### config.mk
export PLATFORM = asap7
export DESIGN_NAME = csr_trap_seq
export DESIGN_NICKNAME = d
export VERILOG_FILES = /design/src/rtl/csr_pkg.sv /design/src/rtl/csr_irq_prio.sv /design/src/rtl/csr_trap_seq.sv
export SDC_FILE = /design/constraint.sdc
export NUM_CORES = 1
export LEC_CHECK = 0
export BUFFER_PORTS_ARGS = -buffer_cell BUFx4_ASAP7_75t_R
export CORE_ASPECT_RATIO = 1.5
export CORE_UTILIZATION = 50
export CORNER = BC
export DETAILED_ROUTE_END_ITERATION = 6
export PLACE_DENSITY = 0.92
export SYNTH_ARGS = -nofsm -noshare
export SYNTH_HDL_FRONTEND = slang
export SYNTH_SLANG_ARGS = --single-unit
export TNS_END_PERCENT = 30
### constraint.sdc
# times in ps, capacitances in fF
create_clock -name ctrl_clk -period 500 [get_ports ctrl_clk]
set_input_delay 0 -clock ctrl_clk [delete_from_list [all_inputs] [get_ports ctrl_clk]]
set_output_delay 0 -clock ctrl_clk [all_outputs]
set_load 2 [all_outputs]
### src/rtl/csr_pkg.sv
// Shared definitions for the CSR trap sequencer: CSR addresses, interrupt cause
// codes, FSM state encoding and the mstatus/mtvec update helpers.
package csr_pkg;

   localparam logic [11:0] CSR_MSTATUS = 12'h300;
   localparam logic [11:0] CSR_MTVEC   = 12'h305;
   localparam logic [11:0] CSR_MEPC    = 12'h341;
   localparam logic [11:0] CSR_MCAUSE  = 12'h342;
   localparam logic [11:0] CSR_MTVAL   = 12'h343;

   localparam logic [3:0] IRQ_CODE_MSI = 4'd3;
   localparam logic [3:0] IRQ_CODE_MTI = 4'd7;
   localparam logic [3:0] IRQ_CODE_MEI = 4'd11;

   localparam int MSTATUS_MIE  = 3;
   localparam int MSTATUS_MPIE = 7;

   typedef enum logic [2:0] {
      IDLE,
      T_EPC,
      T_CAUSE,
      T_TVAL,
      T_STAT,
      T_VEC,
      R_STAT,
      R_EPC
   } state_t;

   // Trap entry: stash MIE into MPIE and mask further interrupts.
   function automatic logic [31:0] mstatus_on_trap(input logic [31:0] rd);
      logic [31:0] v;
      v               = rd;
      v[MSTATUS_MPIE] = rd[MSTATUS_MIE];
      v[MSTATUS_MIE]  = 1'b0;
      return v;
   endfunction

   function automatic logic [31:0] mstatus_on_mret(input logic [31:0] rd);
      logic [31:0] v;
      v               = rd;
      v[MSTATUS_MIE]  = rd[MSTATUS_MPIE];
      v[MSTATUS_MPIE] = 1'b1;
      return v;
   endfunction

   function automatic logic [31:0] vector_base(input logic [31:0] mtvec);
      return {mtvec[31:2], 2'b00};
   endfunction

   // Vectored mode (mtvec[1:0]=1) offsets interrupts by 4*code from the base.
   function automatic logic [31:0] vector_target(input logic [31:0] mtvec,
                                                 input logic [3:0]  code);
      if (mtvec[1:0] == 2'b01)
         return vector_base(mtvec) + {26'd0, code, 2'b00};
      return vector_base(mtvec);
   endfunction

endpackage

### src/rtl/csr_irq_prio.sv
// Fixed-priority interrupt encoder: MEI over MSI over MTI, yields valid + cause code.
module csr_irq_prio
   import csr_pkg::*;
(
   input  logic       irq_meip,
   input  logic       irq_msip,
   input  logic       irq_mtip,
   output logic       irq_valid,
   output logic [3:0] irq_code
);

   always_comb begin
      irq_valid = irq_meip | irq_msip | irq_mtip;
      irq_code  = 4'd0;
      if (irq_meip)
         irq_code = IRQ_CODE_MEI;
      else if (irq_msip)
         irq_code = IRQ_CODE_MSI;
      else if (irq_mtip)
         irq_code = IRQ_CODE_MTI;
   end

endmodule

### src/rtl/csr_trap_seq.sv
// Machine-mode trap/mret sequencer sharing one CSR file port with instruction accesses.
// Define CSR_TRAP_VECTORED_EN to enable vectored interrupt dispatch (mtvec[1:0]=1).
module csr_trap_seq
   import csr_pkg::*;
(
   input  logic        ctrl_clk,
   input  logic        ctrl_reset_n,
   input  logic        ins_req,
   input  logic        ins_wen,
   input  logic [11:0] ins_addr,
   input  logic [31:0] ins_wdata,
   output logic        ins_gnt,
   output logic [31:0] ins_rdata,
   input  logic        exc_valid,
   input  logic [3:0]  exc_cause,
   input  logic [31:0] exc_pc,
   input  logic [31:0] exc_tval,
   output logic        exc_ack,
   input  logic        mret_valid,
   output logic        mret_ack,
   input  logic        irq_meip,
   input  logic        irq_msip,
   input  logic        irq_mtip,
   input  logic        ctrl_mie,
   output logic [11:0] csr_addr,
   output logic [31:0] csr_wdata,
   output logic        csr_wen,
   input  logic [31:0] csr_rdata,
   output logic        redirect,
   output logic [31:0] redirect_pc,
   output logic        busy
);

   state_t      state_q, state_d;
   logic [31:0] pc_q, cause_q, tval_q, redirect_pc_q;
   logic [31:0] cause_d, tval_d, redirect_tgt;
   logic        irq_valid;
   logic [3:0]  irq_code;
   logic        trap_take;

   csr_irq_prio u_irq_prio (
      .irq_meip  (irq_meip),
      .irq_msip  (irq_msip),
      .irq_mtip  (irq_mtip),
      .irq_valid (irq_valid),
      .irq_code  (irq_code)
   );

   // Every output is forced idle while reset is asserted, even combinational ones.
   always_comb begin
      state_d      = state_q;
      exc_ack      = 1'b0;
      mret_ack     = 1'b0;
      ins_gnt      = 1'b0;
      csr_addr     = 12'd0;
      csr_wdata    = 32'd0;
      csr_wen      = 1'b0;
      redirect     = 1'b0;
      redirect_tgt = redirect_pc_q;
      trap_take    = 1'b0;
      cause_d      = {1'b1, 27'd0, irq_code};
      tval_d       = 32'd0;
      if (ctrl_reset_n) begin
         unique case (state_q)
            IDLE: begin
               if (exc_valid) begin
                  exc_ack   = 1'b1;
                  trap_take = 1'b1;
                  cause_d   = {28'd0, exc_cause};
                  tval_d    = exc_tval;
                  state_d   = T_EPC;
               end else if (mret_valid) begin
                  mret_ack = 1'b1;
                  state_d  = R_STAT;
               end else if (ctrl_mie && irq_valid) begin
                  trap_take = 1'b1;
                  state_d   = T_EPC;
               end else if (ins_req) begin
                  ins_gnt   = 1'b1;
                  csr_addr  = ins_addr;
                  csr_wdata = ins_wdata;
                  csr_wen   = ins_wen;
               end
            end
            T_EPC: begin
               csr_addr  = CSR_MEPC;
               csr_wdata = pc_q;
               csr_wen   = 1'b1;
               state_d   = T_CAUSE;
            end
            T_CAUSE: begin
               csr_addr  = CSR_MCAUSE;
               csr_wdata = cause_q;
               csr_wen   = 1'b1;
               state_d   = T_TVAL;
            end
            T_TVAL: begin
               csr_addr  = CSR_MTVAL;
               csr_wdata = tval_q;
               csr_wen   = 1'b1;
               state_d   = T_STAT;
            end
            T_STAT: begin
               csr_addr  = CSR_MSTATUS;
               csr_wdata = mstatus_on_trap(csr_rdata);
               csr_wen   = 1'b1;
               state_d   = T_VEC;
            end
            T_VEC: begin
               csr_addr = CSR_MTVEC;
               redirect = 1'b1;
`ifdef CSR_TRAP_VECTORED_EN
               if (cause_q[31])
                  redirect_tgt = vector_target(csr_rdata, cause_q[3:0]);
               else
                  redirect_tgt = vector_base(csr_rdata);
`else
               redirect_tgt = vector_base(csr_rdata);
`endif
               state_d = IDLE;
            end
            R_STAT: begin
               csr_addr  = CSR_MSTATUS;
               csr_wdata = mstatus_on_mret(csr_rdata);
               csr_wen   = 1'b1;
               state_d   = R_EPC;
            end
            R_EPC: begin
               csr_addr     = CSR_MEPC;
               redirect     = 1'b1;
               redirect_tgt = {csr_rdata[31:2], 2'b00};
               state_d      = IDLE;
            end
            default: state_d = IDLE;
         endcase
      end
   end

   always_ff @(posedge ctrl_clk or negedge ctrl_reset_n) begin
      if (!ctrl_reset_n) begin
         state_q       <= IDLE;
         pc_q          <= 32'd0;
         cause_q       <= 32'd0;
         tval_q        <= 32'd0;
         redirect_pc_q <= 32'd0;
      end else begin
         state_q <= state_d;
         if (trap_take) begin
            pc_q    <= exc_pc;
            cause_q <= cause_d;
            tval_q  <= tval_d;
         end
         if (redirect)
            redirect_pc_q <= redirect_tgt;
      end
   end

   assign ins_rdata   = csr_rdata;
   assign busy        = (state_q != IDLE);
   assign redirect_pc = redirect ? redirect_tgt : redirect_pc_q;

endmodule

### asap7_excerpts/config.mk
# Excerpt of asap7/config.mk
# The design's config.mk overrides what is set with ?=.
export DONT_USE_CELLS          = *x1p*_ASAP7* *xp*_ASAP7*
export DONT_USE_CELLS          += SDF* ICG*
export IO_PLACER_H             ?= M4
export IO_PLACER_V             ?= M5
export MIN_ROUTING_LAYER       ?= M2
export MIN_CLK_ROUTING_LAYER   ?= M4
export MAX_ROUTING_LAYER       ?= M7
### asap7_excerpts/tech.lef
# Excerpt of asap7/lef/asap7_tech_1x_201209.lef
LAYER M2
  TYPE ROUTING ;
  DIRECTION HORIZONTAL ;
  WIDTH 0.018 ;
  PITCH 0.045 0.036 ;
END M2
LAYER M3
  TYPE ROUTING ;
  DIRECTION VERTICAL ;
  PITCH 0.036 ;
  WIDTH 0.018 ;
END M3
LAYER M4
  TYPE ROUTING ;
  DIRECTION HORIZONTAL ;
  PITCH 0.048 ;
  WIDTH 0.024 ;
END M4
LAYER M5
  TYPE ROUTING ;
  DIRECTION VERTICAL ;
  PITCH 0.048 ;
  WIDTH 0.024 ;
END M5
LAYER M6
  TYPE ROUTING ;
  DIRECTION HORIZONTAL ;
  PITCH 0.064 ;
  WIDTH 0.032 ;
END M6
LAYER M7
  TYPE ROUTING ;
  DIRECTION VERTICAL ;
  PITCH 0.064 ;
  WIDTH 0.032 ;
  TYPE ROUTING ;
  DIRECTION VERTICAL ;
END M7
# Excerpt of asap7/lef/asap7sc7p5t_28_R_1x_220121a.lef
SITE asap7sc7p5t
  CLASS CORE ;
  SIZE 0.054 BY 0.270 ;
END asap7sc7p5t
### asap7_excerpts/setRC.tcl
# Excerpt of asap7/setRC.tcl
# kohm/um and fF/um, for estimates until the routed wires are extracted.
set_layer_rc -layer M2 -resistance 4.62311E-02 -capacitance 1.84542E-01
set_layer_rc -layer M3 -resistance 3.63251E-02 -capacitance 1.53955E-01
set_layer_rc -layer M4 -resistance 2.03083E-02 -capacitance 1.89434E-01
set_layer_rc -layer M5 -resistance 1.93005E-02 -capacitance 1.71593E-01
set_layer_rc -layer M6 -resistance 1.18619E-02 -capacitance 1.76146E-01
set_layer_rc -layer M7 -resistance 1.25311E-02 -capacitance 1.47030E-01
set_wire_rc -signal -resistance 3.23151E-02 -capacitance 1.73323E-01
set_wire_rc -clock -resistance 5.13971E-02 -capacitance 1.44549E-01
### asap7_excerpts/cells.lib
/* An excerpt, not the whole library; the values are those that the flow read. Cells: for some kinds
   of gate, the type with the most instances after synthesis. It also covers part of the worst setup
   path after synthesis. Some of that path's arcs have their delay table, with only the index points
   near the path's slews and loads. Where several tables fit an arc's edges, the slowest sets its
   delay; tables that set no delay on this path are left out. All files have the units and
   conditions of the first. Everything else is left out. */
/* asap7/lib/NLDM/asap7sc7p5t_INVBUF_RVT_FF_nldm_220122.lib.gz */
library (asap7sc7p5t_INVBUF_RVT_FF_nldm_211120) {
  delay_model : table_lookup;
  capacitive_load_unit (1,ff);
  leakage_power_unit : "1pW";
  time_unit : "1ps";
  voltage_unit : "1V";
  nom_temperature : 0;
  nom_voltage : 0.77;
  operating_conditions (PVT_0P77V_0C) {
    process : 1;
    temperature : 0;
    voltage : 0.77;
  }
  lu_table_template (delay_template_7x7_x1) {
    variable_1 : input_net_transition;
    variable_2 : total_output_net_capacitance;
  }
  cell (BUFx2_ASAP7_75t_R) {
    area : 0.0729;
    leakage_power () {
      value : 86.9786;
    }
    pin (Y) {
      direction : output;
      function : "A";
      max_capacitance : 92.16;
      timing () {
        related_pin : "A";
        timing_sense : positive_unate;
        timing_type : combinational;
        cell_fall (delay_template_7x7_x1) {
          index_1 ("5, 10, 20, 40");
          index_2 ("2.88, 5.76, 11.52, 23.04");
          values ( \
            "15.6055, 19.421, 26.363, 39.8217", \
            "17.2451, 21.0313, 27.9712, 41.4448", \
            "20.3794, 24.1683, 31.066, 44.5322", \
            "25.2633, 29.1814, 36.1697, 49.6531" \
          );
        }
      }
    }
    pin (A) {
      direction : input;
      capacitance : 0.577042;
      rise_capacitance : 0.577042;
      fall_capacitance : 0.576706;
    }
  }
  cell (INVx1_ASAP7_75t_R) {
    area : 0.04374;
    pin (Y) {
      direction : output;
      function : "!A";
      max_capacitance : 46.08;
      timing () {
        related_pin : "A";
        timing_sense : negative_unate;
        timing_type : combinational;
        cell_rise (delay_template_7x7_x1) {
          index_1 ("10, 20");
          index_2 ("5.76, 11.52");
          values ( \
            "20.1878, 35.2695", \
            "23.6779, 38.7117" \
          );
        }
      }
    }
    pin (A) {
      direction : input;
      capacitance : 0.683716;
      rise_capacitance : 0.683678;
      fall_capacitance : 0.683716;
    }
  }
}
/* asap7/lib/NLDM/asap7sc7p5t_OA_RVT_FF_nldm_211120.lib.gz */
library (asap7sc7p5t_OA_RVT_FF_nldm_211120) {
  lu_table_template (delay_template_7x7_x1) {
    variable_1 : input_net_transition;
    variable_2 : total_output_net_capacitance;
  }
  cell (OA21x2_ASAP7_75t_R) {
    area : 0.10206;
    pin (Y) {
      direction : output;
      function : "(A1 * B) + (A2 * B)";
      max_capacitance : 92.16;
      timing () {
        related_pin : "B";
        timing_sense : positive_unate;
        timing_type : combinational;
        when : "(A1 * !A2)";
        cell_rise (delay_template_7x7_x1) {
          index_1 ("5, 10, 20, 40");
          index_2 ("1.44, 2.88, 5.76");
          values ( \
            "16.2206, 18.7715, 23.1502", \
            "17.1387, 19.688, 24.067", \
            "18.9316, 21.4773, 25.8598", \
            "21.713, 24.3251, 28.7729" \
          );
        }
      }
    }
    pin (A1) {
      direction : input;
      capacitance : 0.618357;
      rise_capacitance : 0.61012;
      fall_capacitance : 0.618357;
    }
    pin (A2) {
      direction : input;
      capacitance : 0.64849;
      rise_capacitance : 0.64849;
      fall_capacitance : 0.648421;
    }
    pin (B) {
      direction : input;
      capacitance : 0.636321;
      rise_capacitance : 0.636321;
      fall_capacitance : 0.629252;
    }
  }
}
/* asap7/lib/NLDM/asap7sc7p5t_SIMPLE_RVT_FF_nldm_211120.lib.gz */
library (asap7sc7p5t_SIMPLE_RVT_FF_nldm_250407) {
  lu_table_template (delay_template_7x7) {
    variable_1 : input_net_transition;
    variable_2 : total_output_net_capacitance;
  }
  cell (NAND2x1_ASAP7_75t_R) {
    area : 0.08748;
    cell_leakage_power : 73.0228;
    leakage_power () {
      value : 73.0228;
    }
    pin (Y) {
      direction : output;
      function : "(!A) + (!B)";
      max_capacitance : 46.08;
      timing () {
        related_pin : "B";
        timing_sense : negative_unate;
        timing_type : combinational;
        cell_rise (delay_template_7x7) {
          index_1 ("20, 40");
          index_2 ("0.72, 1.44, 2.88");
          values ( \
            "10.0462, 12.84, 17.2648", \
            "13.3297, 16.99, 22.7989" \
          );
        }
        cell_fall (delay_template_7x7) {
          index_1 ("20, 40");
          index_2 ("0.72, 1.44, 2.88");
          values ( \
            "7.52647, 9.95867, 13.8238", \
            "9.01385, 12.2779, 17.3905" \
          );
        }
      }
    }
    pin (A) {
      direction : input;
      capacitance : 1.07898;
      rise_capacitance : 1.07898;
      fall_capacitance : 1.04531;
    }
    pin (B) {
      direction : input;
      capacitance : 1.08055;
      rise_capacitance : 1.07894;
      fall_capacitance : 1.08055;
    }
  }
  cell (OR2x2_ASAP7_75t_R) {
    area : 0.08748;
    pin (Y) {
      direction : output;
      function : "(A) + (B)";
      max_capacitance : 92.16;
      timing () {
        related_pin : "B";
        timing_sense : positive_unate;
        timing_type : combinational;
        cell_fall (delay_template_7x7) {
          index_1 ("20, 40, 80");
          index_2 ("1.44, 2.88");
          values ( \
            "20.7449, 23.1828", \
            "25.3558, 27.8826", \
            "31.7211, 34.3749" \
          );
        }
      }
    }
    pin (A) {
      direction : input;
      capacitance : 0.574119;
      rise_capacitance : 0.561511;
      fall_capacitance : 0.574119;
    }
    pin (B) {
      direction : input;
      capacitance : 0.572042;
      rise_capacitance : 0.572042;
      fall_capacitance : 0.571471;
    }
  }
}
/* asap7/lib/NLDM/asap7sc7p5t_SEQ_RVT_FF_nldm_220123.lib */
library (asap7sc7p5t_SEQ_RVT_FF_nldm_220123) {
  lu_table_template (delay_template_7x7) {
    variable_1 : input_net_transition;
    variable_2 : total_output_net_capacitance;
  }
  cell (DFFASRHQNx1_ASAP7_75t_R) {
    area : 0.37908;
    leakage_power () {
      value : 190.671;
    }
    pin (QN) {
      direction : output;
      function : "IQN";
      max_capacitance : 46.08;
      timing () {
        related_pin : "CLK";
        timing_sense : non_unate;
        timing_type : rising_edge;
        cell_fall (delay_template_7x7) {
          index_1 ("5, 10");
          index_2 ("1.44, 2.88");
          values ( \
            "40.4407, 46.7566", \
            "41.9779, 48.2945" \
          );
        }
      }
    }
    pin (CLK) {
      direction : input;
      capacitance : 0.503152;
      rise_capacitance : 0.503152;
      fall_capacitance : 0.502958;
    }
    pin (D) {
      direction : input;
      capacitance : 0.623429;
      rise_capacitance : 0.623429;
      fall_capacitance : 0.620511;
    }
    pin (RESETN) {
      direction : input;
      capacitance : 0.802909;
      rise_capacitance : 0.802909;
      fall_capacitance : 0.800303;
    }
    pin (SETN) {
      direction : input;
      capacitance : 1.16446;
      rise_capacitance : 1.16211;
      fall_capacitance : 1.16446;
    }
    ff (IQN,IQNN) {
      clear : "!SETN";
      clocked_on : "CLK";
      next_state : "!D";
      preset : "!RESETN";
    }
  }
}
; Cells and area after synthesis, for the excerpt's cell types
[synth_cell_usage]
columns = cell_type, n, total_area_um2
row1 = DFFASRHQNx1, 104, 39.424
row2 = NAND2x1, 88, 7.698
row3 = BUFx2, 68, 4.957
row4 = INVx1, 49, 2.143
row5 = OA21x2, 38, 3.878
row6 = OR2x2, 2, 0.175
row7 = other types (27), 234, 25.384
row8 = total, 583, 83.660

; Cell delays on the worst setup path before layout
; Ideal clock, no wire load.
[synth_launch]
path_type = reg-to-reg
launch_clock_arrival_ps = 0.0
[synth_path_arcs]
columns = cell_type, arc, edges, in_slew_ps, load_fF, cell_delay_ps, out_arrival_ps
row1 = DFFASRHQNx1, CLK->QN, rise->fall, 0.0, 2.48, 43.5, 43.5
row2 = BUFx2, A->Y, fall->fall, 24.7, 6.76, 26.5, 70.0
row3 = INVx1, A->Y, fall->rise, 20.0, 5.80, 23.8, 93.8
row4 = NAND2x1, B->Y, rise->fall, 37.3, 2.51, 15.6, 109.4
row5 = OR2x2, B->Y, fall->fall, 20.7, 0.58, 19.4, 128.9
row6 = BUFx2, A->Y, fall->fall, 6.1, 4.49, 18.1, 147.0
row7 = BUFx3, A->Y, fall->fall, 14.3, 10.81, 23.6, 170.6
row8 = NAND2x1, B->Y, fall->rise, 20.9, 0.64, 9.9, 180.5
row9 = OA21x2, B->Y, rise->rise, 11.4, 2.62, 19.5, 199.9
[synth_path_end]
arrival_time_ps = 199.9
required_time_ps = 484.8
path_slack_ps = 284.9

==> results_dict.tcl <==
set metrics [dict create \
    insertion_delay_ps 49 \
    synth.distinct_cells 33 \
    p_int_mw 1.21 \
    max_slew_margin 0.505 \
    fp.coreArea_um2 165 \
    synth_simple_gate_area_frac 0.172 \
    cts_resized 0 \
    htree_levels 3 \
    rows 58 \
    synth_area_um2 83.7 \
    worstSetupEndpointType "output pin" \
    diodes 0 \
    clkTransAtPathRegs_ps 25 \
    ys_seq_area_frac 0.471 \
    cts_setup_buffers 0 \
    ir_worst_vdd_uv 6470 \
    slew_violations 0 \
    worstSetupPathType "reg2out" \
    setup_tns_ps 0 \
    final.setup_skew_ps 3.44 \
    ios 268 \
    ys_async_sr_fraction 1.00 \
    drt_pass1_iterations 4 \
    cts_hold_buf 202 \
    port_buffers 267 \
    grt_pass1_wl_um 4020 \
    ys_seq_elements 104 \
    yosysWarnings 1 \
    totalWireLength_um 2910 \
    chipWidth_um 12.6 \
    power_leakage_nw 72.9 \
    rsz0062_at_grt "no" \
    cts_buffers 9 \
    fp.dieH_um 17.8 \
    vias 8806 \
    via_per_inst 6.69 \
    synth_ff_type "DFFASRHQNx1" \
    hpwlAfterDp_um 1660 \
    seq_power_share 0.346 \
    period_needed_ps 385 \
    cp.arrival_ps 385 \
    yosys.area_share.adder 0.00157 \
    root_buffer "BUFx4" \
    detail_route.wl_per_cell_um 2.21 \
    outcome "finished, final reports clean" \
    synth_cells 583 \
    critPathMaxFanout 42 \
    power.density_nw_per_um2 13900 \
    sw_frac_of_total 0.362 \
    start_kind "flip-flop" \
    setup_viol 0 \
    critPathMostFrequentCell "NAND2x1" \
    hold_class "in2reg" \
    synth_comb_area_leader "compound AO/OA/AOI/OAI gates" \
    fill_cells 589 \
    comb_power_share 0.562 \
    p_clk_frac 0.093 \
    cpPeakStageDelay_ps 91 \
    drtIter0Drc 209 \
    syn_area_per_cell_um2 0.143 \
    track_usage 0.137 \
    ant_nets 0 \
    drive_gt1_frac 0.550 \
    synth_compound_area_frac 0.244 \
    p_sw_uw 687 \
    gp_congestion 0.543 \
    critPathSlowestCell "DFFASRHQNx1" \
    nNetsFinal 1350 \
    required_ps 500 \
    drc 0 \
    path_cells "INVx1 -> NAND2x1 -> OR2x2 -> BUFx3 -> NAND2x1 -> OA21x2 -> BUFx4" \
    gr-total-overflow 0 \
    cts_buffer_depth 2 \
    start_util 0.507 \
    die-area_um2 224 \
    cap_violations 0 \
    grt_pass1_vias 7894 \
    area_delta_synth_final_pct 63.4 \
    grt_max_degree 85 \
    worst_pin_slew_ps 158 \
    fin_worst_hold_slack_ps 0.908 \
    timing.final.crit_share 0.770 \
    synth-xor-area-share 0.00192 \
    fmax_mhz 2600 \
    clock_sinks 104 \
    cts_tree "done" \
    final_hold_viol_count 0 \
]
==> cell families (layout without fill, tap and decap cells) <==
group | after synthesis | in the layout
AOI/OAI and AO/OA | 186 | 186
xor gates and xnor gates | 1 | 1
adders and majority gates | 1 | 1
buffers and inverters | 130 | 645
DFF | 104 | 104
other | 1 | 104
and+or+nand+nor | 160 | 160
==> final timing paths <==
check / startpoint / end / slack [ps] / cells after the start
max: state_q[0] / redirect_pc[6] / 115 / 7
min: exc_pc[4] / pc_q[4] / 0.9 / 5
max reg2reg: state_q[1] / cause_q[3] / 143 / 7
min reg2reg: redirect_pc_q[1] / redirect_pc_q[1] / 39 / 1
max in group asynchronous: ctrl_reset_n / pc_q[18] / 442 / 3
min in group asynchronous: ctrl_reset_n / state_q[0] / 8 / 3
==> cell usage after synthesis, types with 7 or more instances <==
cell | instances | area share
AO32x1 | 65 | 0.091
INVx1 | 49 | 0.026
AND2x2 | 11 | 0.012
BUFx3 | 7 | 0.0073
AO21x1 | 44 | 0.046
NOR2x1 | 34 | 0.036
DFFASRHQNx1 | 104 | 0.47
AO22x1 | 27 | 0.042
OR3x1 | 10 | 0.010
OA21x2 | 38 | 0.046
BUFx2 | 68 | 0.059
NAND2x1 | 88 | 0.092
==> per-stage QoR <==
stage	util	cells	instance area (um^2)	total power, mW	setup WS (ps)
floorplan	-	686	88.2	1.25	285
global placement	0.681	992	112	1.48	176
detailed placement	0.681	992	112	1.49	172
CTS	0.782	1210	129	1.79	122
global route	0.829	1317	137	1.94	103
finish	0.829	1317	137	1.90	115
==> flip-flops by register name (all words and copies together) (netlist names) <==
| register | count |
|---|---|
| pc_q | 32 |
| tval_q | 32 |
| state_q | 3 |
| cause_q | 5 |
| redirect_pc_q | 32 |
==> power groups by stage <==
stage	clock (mW)	sequential [mW]	combinational [mW]
final	0.176	0.656	1.07
after global routing	0.183	0.662	1.10
after CTS	0.174	0.649	0.968
after detailed placement	0	0.658	0.831
after global placement	0	0.655	0.821
after floorplan	0	0.622	0.626
==> cell type report <==
class | instances | area (um^2) | area share
repair buffers | 580 | 50.2 | 0.367
flip-flops and latches | 104 | 39.4 | 0.288
multi-input cells | 348 | 35.1 | 0.257
tie cells | 104 | 4.55 | 0.0333
well taps | 116 | 3.38 | 0.0247
inverters | 49 | 2.14 | 0.0157
clock buffers | 11 | 1.17 | 0.00853
clock inverters | 5 | 0.685 | 0.00501
==> layer usage <==
layer  up-vias  global-route usage  wire [um]
M7           -                   0          0
M6           0                   0          0
M5           0              0.0668        226
M4         237              0.0332        337
M3         964               0.309       1610
M1        3123                   -          -
M2        4482               0.259        737
==> cells in the final DEF (no fill, tap or decap), drive strengths merged, types with 10 or more instances in the layout <==
cell type / Yosys / layout
AND2: 12 / 12
AO21: 44 / 44
AO22: 27 / 27
AO32: 65 / 65
BUF: 81 / 591
DFFASRHQN: 104 / 104
INV: 49 / 53
NAND2: 88 / 88
NOR2: 35 / 35
OA21: 38 / 38
OR3: 10 / 10
TIEHI: 1 / 104
==> worst max-delay path, delay by kind of cell, from the launching register on <==
family | cells | cell delay, ps
flip-flops | 1 | 91
AND/OR/NAND/NOR | 3 | 96
AO/OA/AOI/OAI | 1 | 19
buffers and inverters | 3 | 114
No activity file was read; power rests on OpenSTA's default activity.
